**config.mk**
```make
export PLATFORM = asap7
export DESIGN_NAME = dma_burst
export DESIGN_NICKNAME = d
export VERILOG_FILES = /design/src/rtl/dma_pkg.sv /design/src/rtl/dma_ring_ptr.sv /design/src/rtl/dma_burst.sv
export SDC_FILE = /design/constraint.sdc
export NUM_CORES = 1
export LEC_CHECK = 0
export ABC_AREA = 1
export BUFFER_PORTS_ARGS = -buffer_cell BUFx2_ASAP7_75t_R
export CAP_MARGIN = 10
export CORE_UTILIZATION = 40
export CORNER = TC
export CTS_CLUSTER_SIZE = 28
export DETAILED_ROUTE_END_ITERATION = 7
export PLACE_DENSITY = 0.69
export SLEW_MARGIN = 20
export SYNTH_ARGS = -nofsm -noshare
export SYNTH_HDL_FRONTEND = slang
export SYNTH_SLANG_ARGS = --single-unit
```
**constraint.sdc**
```tcl
# times in ps, capacitances in fF
create_clock -name Clk -period 550 [get_ports Clk]
set_input_delay 82.5 -clock Clk [delete_from_list [all_inputs] [get_ports Clk]]
set_output_delay 82.5 -clock Clk [all_outputs]
set_load 10 [all_outputs]
```
**src/rtl/dma_pkg.sv**
```systemverilog
// Shared types and default geometry for the UART <-> RAM burst DMA.
package dma_pkg;

    typedef enum logic [3:0] {
        IDLE,
        RX_REQ,
        RX_POP,
        RX_WR,
        TX_REQ,
        TX_RD,
        TX_CAP,
        TX_SEND,
        REL
    } dma_state_t;

    localparam int DEF_ADDR_W   = 8;
    localparam int DEF_DATA_W   = 8;
    localparam int DEF_RX_BASE  = 'h00;
    localparam int DEF_RX_DEPTH = 16;
    localparam int DEF_TX_BASE  = 'h80;
    localparam int DEF_LEN_W    = 8;
    localparam int DEF_RX_BURST = 4;

endpackage

```
**src/rtl/dma_ring_ptr.sv**
```systemverilog
// RX ring write pointer: increments on inc_i and wraps modulo DEPTH (a power of 2).
// Updates one cycle after inc_i; no backpressure.
module dma_ring_ptr #(
    parameter int DEPTH = 16
) (
    input  logic                     clk_i,
    input  logic                     rst_ni,
    input  logic                     inc_i,
    output logic [$clog2(DEPTH)-1:0] ptr_o
);

    localparam int PTR_W = $clog2(DEPTH);

    logic [PTR_W-1:0] ptr_q, ptr_d;

    // Power-of-2 depth lets the natural overflow implement the ring wrap.
    always_comb begin
        ptr_d = ptr_q;
        if (inc_i) begin
            ptr_d = ptr_q + PTR_W'(1);
        end
    end

    always_ff @(posedge clk_i or negedge rst_ni) begin
        if (!rst_ni) begin
            ptr_q <= '0;
        end else begin
            ptr_q <= ptr_d;
        end
    end

    assign ptr_o = ptr_q;

endmodule

```
**src/rtl/dma_burst.sv**
```systemverilog
// Burst DMA: UART RX bytes into a RAM ring, programmable RAM block out to UART TX.
// RX byte reaches RAM 2 cycles after grant; TX read to TX_Valid 2 cycles; stalls on grant/TX_Ready.
module dma_burst
    import dma_pkg::*;
#(
    parameter int ADDR_W   = DEF_ADDR_W,
    parameter int DATA_W   = DEF_DATA_W,
    parameter int RX_BASE  = DEF_RX_BASE,
    parameter int RX_DEPTH = DEF_RX_DEPTH,
    parameter int TX_BASE  = DEF_TX_BASE,
    parameter int LEN_W    = DEF_LEN_W,
    parameter int RX_BURST = DEF_RX_BURST
) (
    input  logic                        Clk,
    input  logic                        Rst_n,
    input  logic [DATA_W-1:0]           RX_Data,
    input  logic                        RX_Empty,
    input  logic                        RX_Full,
    output logic                        Data_Read,
    output logic [DATA_W-1:0]           TX_Data,
    output logic                        TX_Valid,
    input  logic                        TX_Ready,
    input  logic [DATA_W-1:0]           DataIn,
    output logic [DATA_W-1:0]           DataOut,
    output logic [ADDR_W-1:0]           Address,
    output logic                        Cs,
    output logic                        Wen,
    output logic                        Oen,
    output logic                        Bus_req,
    input  logic                        Bus_grant,
    input  logic                        Dma_Tx_Start,
    input  logic [LEN_W-1:0]            Tx_Len,
    output logic                        Dma_Tx_Ready,
    output logic [$clog2(RX_DEPTH)-1:0] Rx_Wr_Ptr
);

    localparam int PTR_W = $clog2(RX_DEPTH);
    localparam int BC_W  = $clog2(RX_BURST + 1);

    dma_state_t        state_q, state_d;
    logic [DATA_W-1:0] rx_byte_q, rx_byte_d;
    logic [DATA_W-1:0] tx_dat_q, tx_dat_d;
    logic [LEN_W-1:0]  tx_len_q, tx_len_d;
    logic [LEN_W-1:0]  tx_idx_q, tx_idx_d;
    logic              tx_pend_q, tx_pend_d;
    logic              tx_rdy_q, tx_rdy_d;
    logic [BC_W-1:0]   burst_q, burst_d;
    logic              ptr_inc;
    logic [PTR_W-1:0]  wr_ptr;
    logic              tx_accept;
    logic              tx_last;
    logic              burst_more;
    logic              unused_rx_full;

    assign unused_rx_full = RX_Full;

    assign tx_accept  = Dma_Tx_Start && tx_rdy_q && (Tx_Len != '0);
    assign tx_last    = (tx_idx_q + LEN_W'(1)) == tx_len_q;
    assign burst_more = (burst_q + BC_W'(1)) < BC_W'(RX_BURST);

    dma_ring_ptr #(
        .DEPTH (RX_DEPTH)
    ) u_ring_ptr (
        .clk_i  (Clk),
        .rst_ni (Rst_n),
        .inc_i  (ptr_inc),
        .ptr_o  (wr_ptr)
    );

    always_comb begin
        state_d   = state_q;
        rx_byte_d = rx_byte_q;
        tx_dat_d  = tx_dat_q;
        tx_len_d  = tx_len_q;
        tx_idx_d  = tx_idx_q;
        tx_pend_d = tx_pend_q;
        tx_rdy_d  = tx_rdy_q;
        burst_d   = burst_q;
        ptr_inc   = 1'b0;
        Data_Read = 1'b0;
        Cs        = 1'b0;
        Wen       = 1'b0;
        Oen       = 1'b0;
        Bus_req   = 1'b0;
        TX_Valid  = 1'b0;
        Address   = '0;
        DataOut   = '0;

        if (tx_accept) begin
            tx_len_d  = Tx_Len;
            tx_idx_d  = '0;
            tx_pend_d = 1'b1;
            tx_rdy_d  = 1'b0;
        end

        case (state_q)
            IDLE: begin
                if (tx_pend_q) begin
                    state_d = TX_REQ;
                end else if (!RX_Empty) begin
                    state_d = RX_REQ;
                end
            end
            RX_REQ: begin
                Bus_req = 1'b1;
                burst_d = '0;
                if (Bus_grant) begin
                    state_d = RX_POP;
                end
            end
            RX_POP: begin
                Bus_req = 1'b1;
                if (Bus_grant) begin
                    if (RX_Empty) begin
                        state_d = REL;
                    end else begin
                        Data_Read = 1'b1;
                        rx_byte_d = RX_Data;
                        state_d   = RX_WR;
                    end
                end
            end
            RX_WR: begin
                // A captured byte is held here until the bus comes back.
                Bus_req = 1'b1;
                Address = ADDR_W'(RX_BASE) + ADDR_W'(wr_ptr);
                DataOut = rx_byte_q;
                if (Bus_grant) begin
                    Cs      = 1'b1;
                    Wen     = 1'b1;
                    ptr_inc = 1'b1;
                    burst_d = burst_q + BC_W'(1);
                    state_d = (!RX_Empty && burst_more) ? RX_POP : REL;
                end
            end
            TX_REQ: begin
                Bus_req = 1'b1;
                if (Bus_grant) begin
                    state_d = TX_RD;
                end
            end
            TX_RD: begin
                Bus_req = 1'b1;
                Address = ADDR_W'(TX_BASE) + ADDR_W'(tx_idx_q);
                if (Bus_grant) begin
                    Cs      = 1'b1;
                    Oen     = 1'b1;
                    state_d = TX_CAP;
                end
            end
            TX_CAP: begin
                Bus_req  = 1'b1;
                tx_dat_d = DataIn;
                state_d  = TX_SEND;
            end
            TX_SEND: begin
                Bus_req  = 1'b1;
                TX_Valid = 1'b1;
                if (TX_Ready) begin
                    if (tx_last) begin
                        tx_pend_d = 1'b0;
                        tx_rdy_d  = 1'b1;
                        state_d   = REL;
                    end else begin
                        tx_idx_d = tx_idx_q + LEN_W'(1);
                        state_d  = TX_RD;
                    end
                end
            end
            REL: begin
                state_d = IDLE;
            end
            default: begin
                state_d = IDLE;
            end
        endcase
    end

    always_ff @(posedge Clk or negedge Rst_n) begin
        if (!Rst_n) begin
            state_q   <= IDLE;
            rx_byte_q <= '0;
            tx_dat_q  <= '0;
            tx_len_q  <= '0;
            tx_idx_q  <= '0;
            tx_pend_q <= 1'b0;
            tx_rdy_q  <= 1'b1;
            burst_q   <= '0;
        end else begin
            state_q   <= state_d;
            rx_byte_q <= rx_byte_d;
            tx_dat_q  <= tx_dat_d;
            tx_len_q  <= tx_len_d;
            tx_idx_q  <= tx_idx_d;
            tx_pend_q <= tx_pend_d;
            tx_rdy_q  <= tx_rdy_d;
            burst_q   <= burst_d;
        end
    end

    assign TX_Data      = tx_dat_q;
    assign Dma_Tx_Ready = tx_rdy_q;
    assign Rx_Wr_Ptr    = wr_ptr;

endmodule
```
==> flow_results.org, run 1 <==
** Outcome
- The flow ran to the end, and the final reports show no timing, DRC or antenna violations.

** STA
- The number of hold violations in the final report was 0.
- Derived from the worst setup path, the maximum achievable clock frequency is 2170 MHz.
- Final worst clock skew :: 6.08 ps
- Worst rel slew slack :: 34.8%
- Setup repair after global routing left no endpoint under its margin.
- Slew at the pin closest to its max-slew limit :: 209 ps
- Slew Viols, Final :: 0
- Count of endpoints failing setup in the final report :: 0
- Setup TNS after final layout :: 0 ps
- After layout, the minimum clock period comes to 460 ps.
- Share of the cycle needed by the critical path after routing :: 83.7%

** Logic synthesis
- Netlist cell types :: 29
- Summing every instance area after synthesis gives 45.1 um2.
- Register area share after synthesis :: 37.8%
- Number of cells produced by synthesis :: 342
- For this run, the number of Yosys warnings is 1.
- Count of state elements after synthesis :: 45
- Average size of a mapped cell :: 0.132 um2

** Critical path
- In this run the worst path has a maximum fanout of 10.
- CP Launch Type :: register
- The critical path in this run is classified as register to output pin.
- Required @ worst endpoint :: 468 ps
- Type of element capturing the critical path :: output pin
- Data arrival time at the worst-slack endpoint :: 378 ps

** Power and ir drop
- IR analysis of the VDD net gives a maximum drop of 3.18 mV.
- For this design the ratio of total power to cell area is 13000 nW/um2.
- Leakage :: 0.0339 uW
- Overall power consumption :: 693 uW

** Layout
- For this run, the post-layout net count is 474.
- The library cell used most frequently in the layout, excluding fill and tap cells, is BUFx2_ASAP7_75t_R.
- Cells with a size suffix above 1 make up 27.3% of the layout.
- Area growth from synthesis to final layout :: 18.0%
- The finished cells cover 53.2 um2.
- Utilization of the core after routing :: 47.8%
- Commonest non-fill, non-tap cells in the layout :: 70 x BUFx2_ASAP7_75t_R, 60 x NOR2x1_ASAP7_75t_R, 45 x DFFASRHQNx1_ASAP7_75t_R, 45 x TIEHIx1_ASAP7_75t_R, 42 x INVx1_ASAP7_75t_R
- The repair_antennas step left the layout with diodes totalling 0.
- Fill cell total of the finished layout :: 598

** Drt
- Residual antenna-violating net count after detailed routing :: 0
- Detailed routing inserted a total of 3196 vias.
- In the routed layout, each cell is associated on average with a via count of 6.12.
- The final layout contains routed wiring with a total length of 857 um.
- Average wire per cell in the routed design :: 1.64 um
- Number of detailed-route iterations in the first pass :: 3
- After detailed routing, the number of remaining DRC violations is 0.
- Detailed Route Iter0 Violations :: 40

** Global routing
- Sum of overflow across all layers after global routing :: 0
- Global routing consumed, on the M2 layer, 13.8% of the routing resources.
- Entering global routing, the biggest net connects 46 pins.
- The first global-routing pass estimated 1410 um of wire.
- Vias in the first global route :: 3069
- For this run, the total global-route usage over all layers was measured as 6.64%.
- Grt M4 use :: 2.96%
- M3 GRT Util :: 13.1%
- Most utilized layer in the global route result :: M2

** Clock tree
- CTS tree :: done
- Resize count post-CTS :: 0
- CTS placed an instance of BUFx2_ASAP7_75t_R at the clock tree root.
- Counting the buffers created by CTS gives 5.
- Maximum level of the CTS H-tree :: 2
- CTS saw 45 sinks.
- Setup Buffers After CTS :: 0
- Clock-pin slew was measured on the worst setup and hold paths at 46 ps.
- At the later pin of the worst-skew pair, clock insertion delay measures 58 ps.
- The number of hold buffers added after CTS was 0.
- Max Buffers Root-to-Sink :: 2

** Flow run
- The tool flagged a number of max-cap violations equal to 0.

** Placed design
- IO buf count :: 64
- The wire-length estimate of the detail-placed layout is 675 um.
- Final Wtd Congestion :: 0.583
- Area of placed instances :: 52.6 um2

** Floorplan
- Die Span Y :: 12.6 um
- Horizontal extent of the die :: 12.6 um
- Once the floorplan was initialized, standard cells occupied 40.5% of the core.
- Core area :: 111 um2
- Die footprint :: 159 um2
- During I/O placement, the number of pins put on the boundary was 66.
- Placement row count :: 39

** Min path
- Worst hold-check path type :: input pin to register
critical path, stage by stage, from the launching register on:
cell                     delay, ps
DFFASRHQNx1_ASAP7_75t_R         78
NAND2x1_ASAP7_75t_R             39
NOR2x1_ASAP7_75t_R              43
NAND2x2_ASAP7_75t_R             50
NOR2x1_ASAP7_75t_R              41
AO21x1_ASAP7_75t_R              30
BUFx2_ASAP7_75t_R               36
state kept, by name (all words and copies together) (netlist names):
register / flops
Dma_Tx_Ready: 1
burst_q: 3
TX_Data: 8
tx_idx_q: 8
state_q: 4
tx_pend_q: 1
rx_byte_q: 8
tx_len_q: 8
u_ring_ptr.ptr_o: 4
path summary, 6_finish.rpt:
kind                             start  cells past startpoint           end  slack, ps
setup / recovery            state_q[2]                      6            Cs         90
hold / removal              RX_Data[2]                      2  rx_byte_q[2]         35
setup reg to reg           tx_idx_q[0]                     12   tx_idx_q[1]        122
hold reg to reg             burst_q[1]                      1    burst_q[1]         56
max in group asynchronous        Rst_n                      1  Dma_Tx_Ready        404
min in group asynchronous        Rst_n                      1    TX_Data[6]         53
cell families after synthesis:
kind of cell / share of synthesized area, %
flip-flops: 37.8
XOR/XNOR: 3.20
buffers and inverters: 7.53
other: 0.0969
AND/OR/NAND/NOR: 32.5
AO/OA/AOI/OAI: 18.9
stage by stage:
step	instances	worst slack, ps	hold slack, ps
after floorplan	386	153	55.8
after global placement	514	130	58.2
after detailed placement	514	127	59.0
after CTS	522	86.5	33.4
after global routing	522	68.8	30.4
final	522	89.6	34.6
layout make-up:
class	count	area (um2)	share of cell area, %
Clock inverter	2	0.175	0.329
Inverter	45	2.03	3.81
Tap cell	78	2.27	4.27
Tie cell	45	1.97	3.70
Sequential cell	45	17.1	32.0
Multi-Input combinational cell	237	24.6	46.3
Timing Repair Buffer	64	4.67	8.76
Clock buffer	6	0.437	0.821
per-layer routing:
layer / vias to the layer above / wire, um
M7: - / 0
M1: 1250 / -
M4: 41 / 77
M5: 0 / 41
M2: 1758 / 314
M6: 0 / 0
M3: 147 / 423
cell usage after synthesis (all sizes together):
master | instances | area, um2
AOI21 | 24 | 2.80
AO21 | 33 | 2.89
DFFASRHQN | 45 | 17.1
AO32 | 4 | 0.467
NOR3 | 11 | 1.76
XNOR2 | 3 | 0.481
INV | 45 | 2.03
NAND3 | 7 | 1.12
NAND2 | 29 | 2.77
AND3 | 10 | 0.875
AOI22 | 1 | 0.146
NOR2 | 64 | 5.83
TIEHI | 1 | 0.0437
OA21 | 8 | 0.816
OAI21 | 9 | 1.05
AOI211 | 2 | 0.350
OR3 | 2 | 0.175
XOR2 | 6 | 0.962
AND2 | 21 | 1.84
BUF | 14 | 1.37
OR4 | 3 | 0.306
power by group:
group          leakage [uW]  switching, uW  internal (uW)  total [uW]
combinational        0.0254            296            156         452
sequential          0.00789           47.0            147         194
clock              0.000614           33.6           13.0        46.6
total                0.0339            377            316         693
Power figures use the tool's default switching activity.
==> run 2: changes to the inputs <==
==> constraint.sdc (replaced) <==
# times in ps, capacitances in fF
create_clock -name Clk -period 470 [get_ports Clk]
set_input_delay 70.5 -clock Clk [delete_from_list [all_inputs] [get_ports Clk]]
set_output_delay 70.5 -clock Clk [all_outputs]
set_load 10 [all_outputs]
==> flow_results.org, run 2 (synthesis results as in run 1) <==
** Critical path
- Type of the worst setup path :: register to output pin (unchanged)
- The critical path data arrival time is 375 ps (was 378 ps).
- The critical path endpoint category is an output pin (unchanged).
- The maximum fanout count along the critical path came to 10 (unchanged).
- The startpoint type of the worst setup path is a register (unchanged).
- The critical path data required time is 400 ps (was 468 ps).

** Clock tree
- Maximum level of the CTS H-tree :: 2 (unchanged)
- Library cell used as clock root buffer :: BUFx2_ASAP7_75t_R (unchanged)
- The CTS sink count is 45 (unchanged).
- Hold-fix buffers at CTS :: 0 (unchanged)
- Setup Buffers After CTS :: 0 (unchanged)
- The CTS tree was done (unchanged).
- Clock-pin slew on the worst setup and hold paths :: 38 ps (was 46 ps)
- Total CTS buffers :: 5 (unchanged)
- The largest buffer count on any clock path is 2 (unchanged).
- Source-to-sink clock delay at the later pin of the worst-skew pair :: 56 ps (was 58 ps)
- The number of gates resized after cts was 0 (unchanged).

** Power and ir drop
- Worst vdd rail ir drop :: 4.31 mV (was 3.18 mV)
- The areal power density over the cells was 15200 nW/um2 (was 13000 nW/um2).
- The static leakage was 0.0343 uW (was 0.0339 uW).

** Layout
- Finished Layout Cells :: 524 (was 522)
- The count of nets after finishing came to 477 (was 474).
- Utilization of the core after routing :: 48.0% (was 47.8%)
- Most common library cell in the layout ignoring fill and taps :: BUFx2_ASAP7_75t_R (unchanged)
- The final instance area came to 53.5 um2 (was 53.2 um2).
- Area growth from synthesis to final layout :: 18.5% (was 18.0%)
- The antenna diode instance count came to 0 (unchanged).
- Fraction of layout instances using a drive strength above 1 :: 27.6% (was 27.3%)
- Commonest non-fill, non-tap cells in the layout :: 70 x BUFx2_ASAP7_75t_R, 60 x NOR2x1_ASAP7_75t_R, 45 x DFFASRHQNx1_ASAP7_75t_R, 45 x TIEHIx1_ASAP7_75t_R, 42 x INVx1_ASAP7_75t_R (unchanged)

** Drt
- The first-pass iteration count of the detailed router came to 2 (was 3).
- The final routed DRC violation total is 0 (unchanged).
- Average wire per cell in the routed design :: 1.64 um (about the same)
- Routed Wire Length :: 859 um (was 857 um)
- The count of vias placed by the detailed router was 3159 (was 3196).
- Vias per inst :: 6.03 (was 6.12)
- The remaining antenna violation count came to 0 (unchanged).
- Detailed Route Iter0 Violations :: 56 (was 40)

** STA
- Count of endpoints failing setup in the final report :: 0 (unchanged)
- Setup slack after layout :: 24.9 ps (was 89.6 ps)
- Slew Viols, Final :: 0 (unchanged)
- Share of the cycle needed by the critical path after routing :: 94.7%
- Number of hold violations in the final report :: 0 (unchanged)
- Final worst clock skew :: 6.00 ps (was 6.08 ps)
- Tmin final :: 445 ps
- RSZ-0062 raised after global routing: no (unchanged).
- Highest Clock Rate :: 2250 MHz
- The total negative slack was 0 ps (unchanged).
- Worst rel slew slack :: 54.0% (was 34.8%)
- Slew at the pin closest to its max-slew limit :: 147 ps (was 209 ps)

** Global routing
- The total global routing track utilization was 6.73% (was 6.64%).
- The global-route wire length before repair came to 1430 um (was 1410 um).
- Sum of overflow across all layers after global routing :: 0 (unchanged)
- Vias in the first global route :: 3110 (was 3069)
- Maximum number of pins on one net before global-route repair :: 29 (was 46)

** Placed design
- The half-perimeter wire length after detailed placement came to 689 um (was 675 um).
- Final Wtd Congestion :: 0.576 (was 0.583)
- The cell area reported after detailed placement came to 52.9 um2 (was 52.6 um2).
- The number of cells in the design after placement is 517 (was 514).
- Worst slack at placement :: 67.3 ps (was 127 ps)
- The port buffer count is 64 (unchanged).

** Outcome
- Run status: finished, final reports clean (unchanged).

** Floorplan
- Horizontal extent of the die :: 12.6 um (unchanged)
- The core box area came to 111 um2 (unchanged).
- The starting density of the core was 40.5% (unchanged).
- The height of the die was 12.6 um (unchanged).
- Placement row count :: 39 (unchanged)
- The number of top-level design ports came to 66 (unchanged).
- Die footprint :: 159 um2 (unchanged)

** Min path
- Worst hold-check path type :: input pin to async pin (was input pin to register)

** Flow run
- # Max-Cap Violations :: 0 (unchanged)
-- run 2: cell types whose count changed in the layout (fill, tap and decap cells not counted), sizes merged --
| cell | before | now |
|---|---|---|
| INV | 47 | 45 |
| BUF | 70 | 74 |
-- run 2: power breakdown --
group / switching, uW / total [uW] / internal (uW)
Sequential: 51.9 / 224 / 173
Combinational: 352 / 537 / 185
Clock: 34.3 / 54.4 / 20.1
-- run 2: critical path, stage by stage (launching register included) --
cell,delay [ps]
DFFASRHQNx1_ASAP7_75t_R,76
NAND2x1_ASAP7_75t_R,39
NOR2x1_ASAP7_75t_R,44
NAND2x2_ASAP7_75t_R,50
NOR2x1_ASAP7_75t_R,40
AO21x1_ASAP7_75t_R,30
BUFx2_ASAP7_75t_R,36
-- run 2: area by class of cell --
| cell class | instances | area [um2] |
|---|---|---|
| fill | 620 | 57.9 |
| multi-input combinational | 237 | 24.6 |
| tie | 45 | 1.97 |
| clock buffer | 7 | 0.612 |
| timing repair buffer | 67 | 4.93 |
| inverter | 45 | 2.03 |
| sequential | 45 | 17.1 |
| tap | 78 | 2.27 |
-- run 2: worst paths after layout --
kind                        startpoint      endpoint  slack [ps]  cells past startpoint
min in group Clk            RX_Data[2]  rx_byte_q[2]          28                      2
max in group asynchronous        Rst_n   tx_idx_q[3]         359                      2
setup reg to reg           tx_idx_q[1]    state_q[2]          65                     12
setup / recovery            state_q[2]            Cs          25                      6
hold reg to reg             burst_q[1]    burst_q[1]          57                      1
hold / removal                   Rst_n    TX_Data[6]          16                      1
-- run 2: per-stage QoR --
step                      total power, uW  hold slack [ps]
after floorplan                       705             43.8
after global placement                759             58.3
after detailed placement              766             59.9
after CTS                             819             15.8
after global routing                  847             14.2
final                                 816             15.6
-- run 2: routing by layer --
| layer | wire, um | global-route usage (%) | vias up |
|---|---|---|---|
| M4 | 87 | 2.96 | 38 |
| M7 | 0 | 0 | - |
| M1 | - | - | 1255 |
| M3 | 412 | 12.7 | 160 |
| M2 | 319 | 14.9 | 1706 |
| M5 | 40 | 2.62 | 0 |
| M6 | 0 | 0 | 0 |
==> run 3: changes to the inputs <==
--- a/config.mk
+++ b/config.mk
@@ -5,13 +5,13 @@
 export SDC_FILE = /design/constraint.sdc
 export NUM_CORES = 1
 export LEC_CHECK = 0
-export ABC_AREA = 1
 export BUFFER_PORTS_ARGS = -buffer_cell BUFx2_ASAP7_75t_R
 export CAP_MARGIN = 10
 export CORE_UTILIZATION = 40
 export CORNER = TC
 export CTS_CLUSTER_SIZE = 28
 export DETAILED_ROUTE_END_ITERATION = 7
+export HOLD_SLACK_MARGIN = 15.0
 export PLACE_DENSITY = 0.69
 export SLEW_MARGIN = 20
 export SYNTH_ARGS = -nofsm -noshare
==> flow_results.org, run 3 <==
** Outcome
- Run status :: finished, final reports clean (unchanged)

** Min path
- Worst hold-check path type :: input pin to register (was input pin to async pin)
- In this run the most critical hold path is launched from Tx_Len[5].

** Power and ir drop
- Switching pwr :: 314 uW (was 438 uW)
- The overall power consumption was 645 uW (was 816 uW).
- The part of the total power dissipated in combinational logic came to 60.2% (was 65.8%).
- Sequential share of power :: 31.7% (was 27.5%)
- The internal power consumption was 331 uW (was 378 uW).
- The switching power as a share of total power was 48.6% (was 53.7%).
- The areal power density over the cells was 13300 nW/um2 (was 15200 nW/um2).
- The clock share of power is 8.1% (was 6.7%).
- Leakage :: 0.0332 uW (was 0.0343 uW)
- Worst vdd rail ir drop :: 4.07 mV (was 4.31 mV)

** Floorplan
- Placement row count :: 36 (was 39)
- The number of top-level design ports was 66 (unchanged).
- The die outline width was 12.0 um (was 12.6 um).
- Die Span Y :: 12.0 um (was 12.6 um)
- Core area :: 96.6 um2 (was 111 um2)
- The total die area came to 144 um2 (was 159 um2).
- Effective utilization at floorplan :: 41.4% (was 40.5%)

** Layout
- Commonest non-fill, non-tap cells in the layout: 72 x BUFx2_ASAP7_75t_R, 45 x DFFASRHQNx1_ASAP7_75t_R, 45 x TIEHIx1_ASAP7_75t_R, 37 x INVx1_ASAP7_75t_R (was 70 x BUFx2_ASAP7_75t_R, 60 x NOR2x1_ASAP7_75t_R, 45 x DFFASRHQNx1_ASAP7_75t_R, 45 x TIEHIx1_ASAP7_75t_R, 42 x INVx1_ASAP7_75t_R).
- The leading cell type in the layout, fill and taps excluded is BUFx2_ASAP7_75t_R (unchanged).
- Area of combinational cells with multiple inputs :: 19.7 um2 (was 24.6 um2)
- The fraction of layout cells with a size suffix above 1 is 34.0% (was 27.6%).
- Summed area of non-filler cells in the final layout :: 48.4 um2 (was 53.5 um2)
- The area growth from synthesis to final layout came to 21.0% (was 18.5%).
- Antenna diodes :: 0 (unchanged)
- The count of nets after finishing came to 430 (was 477).
- Fill cell total of the finished layout :: 530 (was 620)
- The register area came to 17.1 um2 (unchanged).

** Clock tree
- The level count of the clock H-tree was 2 (unchanged).
- # clock sinks :: 45 (unchanged)
- Hold-fix buffers at CTS :: 0 (unchanged)
- CTS tree :: done (unchanged)
- Setup Buffers After CTS :: 0 (unchanged)
- The largest buffer count on any clock path came to 2 (unchanged).
- The number of gates resized after cts was 0 (unchanged).
- Clock-pin slew on the worst setup and hold paths :: 42 ps (was 38 ps)
- The clock root buffer is BUFx2_ASAP7_75t_R (unchanged).
- The source-to-sink clock delay at the later pin of the worst-skew pair was 56 ps (about the same).
- The clock buffer count from CTS was 5 (unchanged).

** Logic synthesis
- Dominant register cell in the synthesized netlist :: DFFASRHQNx1_ASAP7_75t_R (unchanged)
- The post-synthesis xor/xnor area fraction is 6.09% (was 3.20%).
- Most instantiated cells after synthesis :: 45 x DFFASRHQNx1_ASAP7_75t_R, 37 x INVx1_ASAP7_75t_R, 32 x AO21x1_ASAP7_75t_R, 32 x NOR2x1_ASAP7_75t_R, 18 x NAND2x1_ASAP7_75t_R (was 60 x NOR2x1_ASAP7_75t_R, 45 x DFFASRHQNx1_ASAP7_75t_R, 42 x INVx1_ASAP7_75t_R)
- Count leader, synth :: DFFASRHQNx1_ASAP7_75t_R (was NOR2x1_ASAP7_75t_R)
- Arithmetic-cell share of the synthesized area counting full adders, half adders and majority gates :: 0% (unchanged)
- The combinational family with the most area after synthesis is simple AND/OR/NAND/NOR gates (unchanged).
- Leading post-synthesis cells by cell area :: DFFASRHQNx1_ASAP7_75t_R 43%, AO21x1_ASAP7_75t_R 7.0%, NOR2x1_ASAP7_75t_R 7.0% (was DFFASRHQNx1_ASAP7_75t_R 38%, NOR2x1_ASAP7_75t_R 12%, AO21x1_ASAP7_75t_R 6.4%)
- The top-area cell type share of the netlist area came to 42.7% (was 37.8%).
- Area fraction in and, or, nand and nor cells after synthesis :: 24.4% (was 32.5%)
- Count of state elements after synthesis :: 45 (unchanged)
- Register area share after synthesis :: 42.7% (was 37.8%)
- The cell type with the highest aggregate area in the netlist was DFFASRHQNx1_ASAP7_75t_R (unchanged).
- The post-synthesis async set-or-reset flop share is 100% (unchanged).
- Netlist cell types :: 30 (was 29)
- Average size of a mapped cell :: 0.136 um2 (was 0.132 um2)
- The number of warnings issued by yosys is 1 (unchanged).
- Synthesized area :: 40.0 um2 (was 45.1 um2)
- Fraction of the mapped netlist area in compound gates :: 18.8% (was 18.9%)
- The gate count of the mapped netlist was 294 (was 342).

** STA
- The slew at the pin with the worst max-slew slack was 201 ps (was 147 ps).
- Tmin final :: 435 ps (was 445 ps)
- Count of endpoints failing setup in the final report :: 0 (unchanged)
- Highest Clock Rate :: 2300 MHz (was 2250 MHz)
- Worst rel slew slack :: 37.2% (was 54.0%)
- Share of the cycle needed by the critical path after routing :: 92.6% (was 94.7%)
- RSZ-0062 raised after global routing: no (unchanged).
- The total negative slack is 0 ps (unchanged).
- Slew Viols, Final :: 0 (unchanged)
- Final worst clock skew :: 6.92 ps (was 6.00 ps)
- The number of hold violations in the final report was 0 (unchanged).

** Placed design
- The port buffer count was 64 (unchanged).
- The cell area reported after detailed placement came to 47.8 um2 (was 52.9 um2).
- Half-perimeter wire length after detailed placement :: 589 um (was 689 um)
- The global placement routability congestion came to 0.522 (was 0.576).

** Drt
- Routed Wire Length :: 779 um (was 859 um)
- The count of vias placed by the detailed router came to 2959 (was 3159).
- Number of detailed-route iterations in the first pass :: 4 (was 2)
- Average wire per cell in the routed design :: 1.65 um (was 1.64 um)
- The final routed DRC violation total was 0 (unchanged).
- Residual antenna-violating net count after detailed routing :: 0 (unchanged)
- The initial DRC count is 45 (was 56).
- The routed via count divided by cell count is 6.27 (was 6.03).

** Flow run
- # Max-Cap Violations :: 0 (unchanged)

** Critical path
- The reg-to-reg critical path startpoint is tx_idx_q[3] (was tx_idx_q[1]).
- Launch point of the worst path :: state_q[2] (unchanged)
- The critical path data required time was 400 ps (about the same).
- The startpoint type of the worst setup path is a register (unchanged).
- Data arrival time at the worst-slack endpoint :: 365 ps (was 375 ps)
- The category of the critical setup timing path is register to output pin (unchanged).
- The critical path endpoint category was an output pin (unchanged).
- Critical Path Fanout Max :: 10 (unchanged)

** Global routing
- The global-route congestion overflow total came to 0 (unchanged).
- The total global routing track utilization came to 6.78% (was 6.73%).
- Maximum number of pins on one net before global-route repair :: 46 (was 29)
- Vias in the first global route :: 2869 (was 3110)
- The global-route wire length before repair came to 1310 um (was 1430 um).
==> run 3: layer usage <==
metal / up-vias / GRT usage [%] / share of wire, % / wire length [um]
M7: - / 0 / 0 / 0
M6: 0 / 0 / 0 / 0
M5: 0 / 2.13 / 3.9 / 30
M4: 30 / 2.88 / 9.8 / 76
M3: 147 / 13.6 / 48 / 373
M2: 1639 / 14.5 / 38 / 299
M1: 1143 / - / - / -
==> run 3: layout make-up <==
type                            instances  share of cell area (%)
Multi-Input combinational cell        193                    40.7
Clock buffer                            8                    1.21
Tie cell                               45                    4.07
Inverter                               37                    3.34
Sequential cell                        45                    35.3
Timing Repair Buffer                   72                    11.1
Tap cell                               72                    4.34
==> run 3: cells by family (layout without fill, tap and decap cells) <==
logic type | Yosys count | after routing
xor+xnor | 15 | 15
simple gates | 107 | 107
buf+inv | 55 | 117
compound gates | 71 | 71
flops | 45 | 45
other cells | 1 | 45
==> run 3: power by group through the flow <==
stage | Clock (uW) | Combinational [uW] | Sequential (uW)
2_1_floorplan | 0 | 340 | 199
3_3_place_gp | 0 | 386 | 207
3_5_place_dp | 0 | 390 | 207
4_1_cts | 53.4 | 390 | 205
5_1_grt | 56.0 | 405 | 208
6_report | 52.2 | 388 | 204
==> run 3: through the flow <==
step | worst slack (ps) | utilization (%) | hold WS, ps | cells
4_1_cts | 31.3 | 50.1 | 25.8 | 472
3_5_place_dp | 62.0 | 49.5 | 62.9 | 464
5_1_grt | 13.3 | 50.1 | 23.2 | 472
6_report | 35.0 | 50.1 | 27.3 | 472
2_1_floorplan | 92.6 | - | 43.8 | 338
3_3_place_gp | 67.1 | 49.5 | 62.4 | 464
==> run 3: final timing paths <==
check | to | slack (ps) | depth (start not counted)
min in group asynchronous | tx_idx_q[5] | 48 | 1
max in group asynchronous | Dma_Tx_Ready | 334 | 1
setup / recovery | Wen | 35 | 6
hold / removal | tx_len_q[5] | 27 | 2
setup reg to reg | tx_idx_q[3] | 61 | 6
hold reg to reg | burst_q[0] | 61 | 1
==> run 3: critical path: stages, from the launching register on <==
cell and delay, ps:
DFFASRHQNx1_ASAP7_75t_R 90, NAND2x1_ASAP7_75t_R 38, OR3x1_ASAP7_75t_R 66, INVx1_ASAP7_75t_R 29
NAND2x1_ASAP7_75t_R 34, INVx1_ASAP7_75t_R 13, BUFx2_ASAP7_75t_R 37
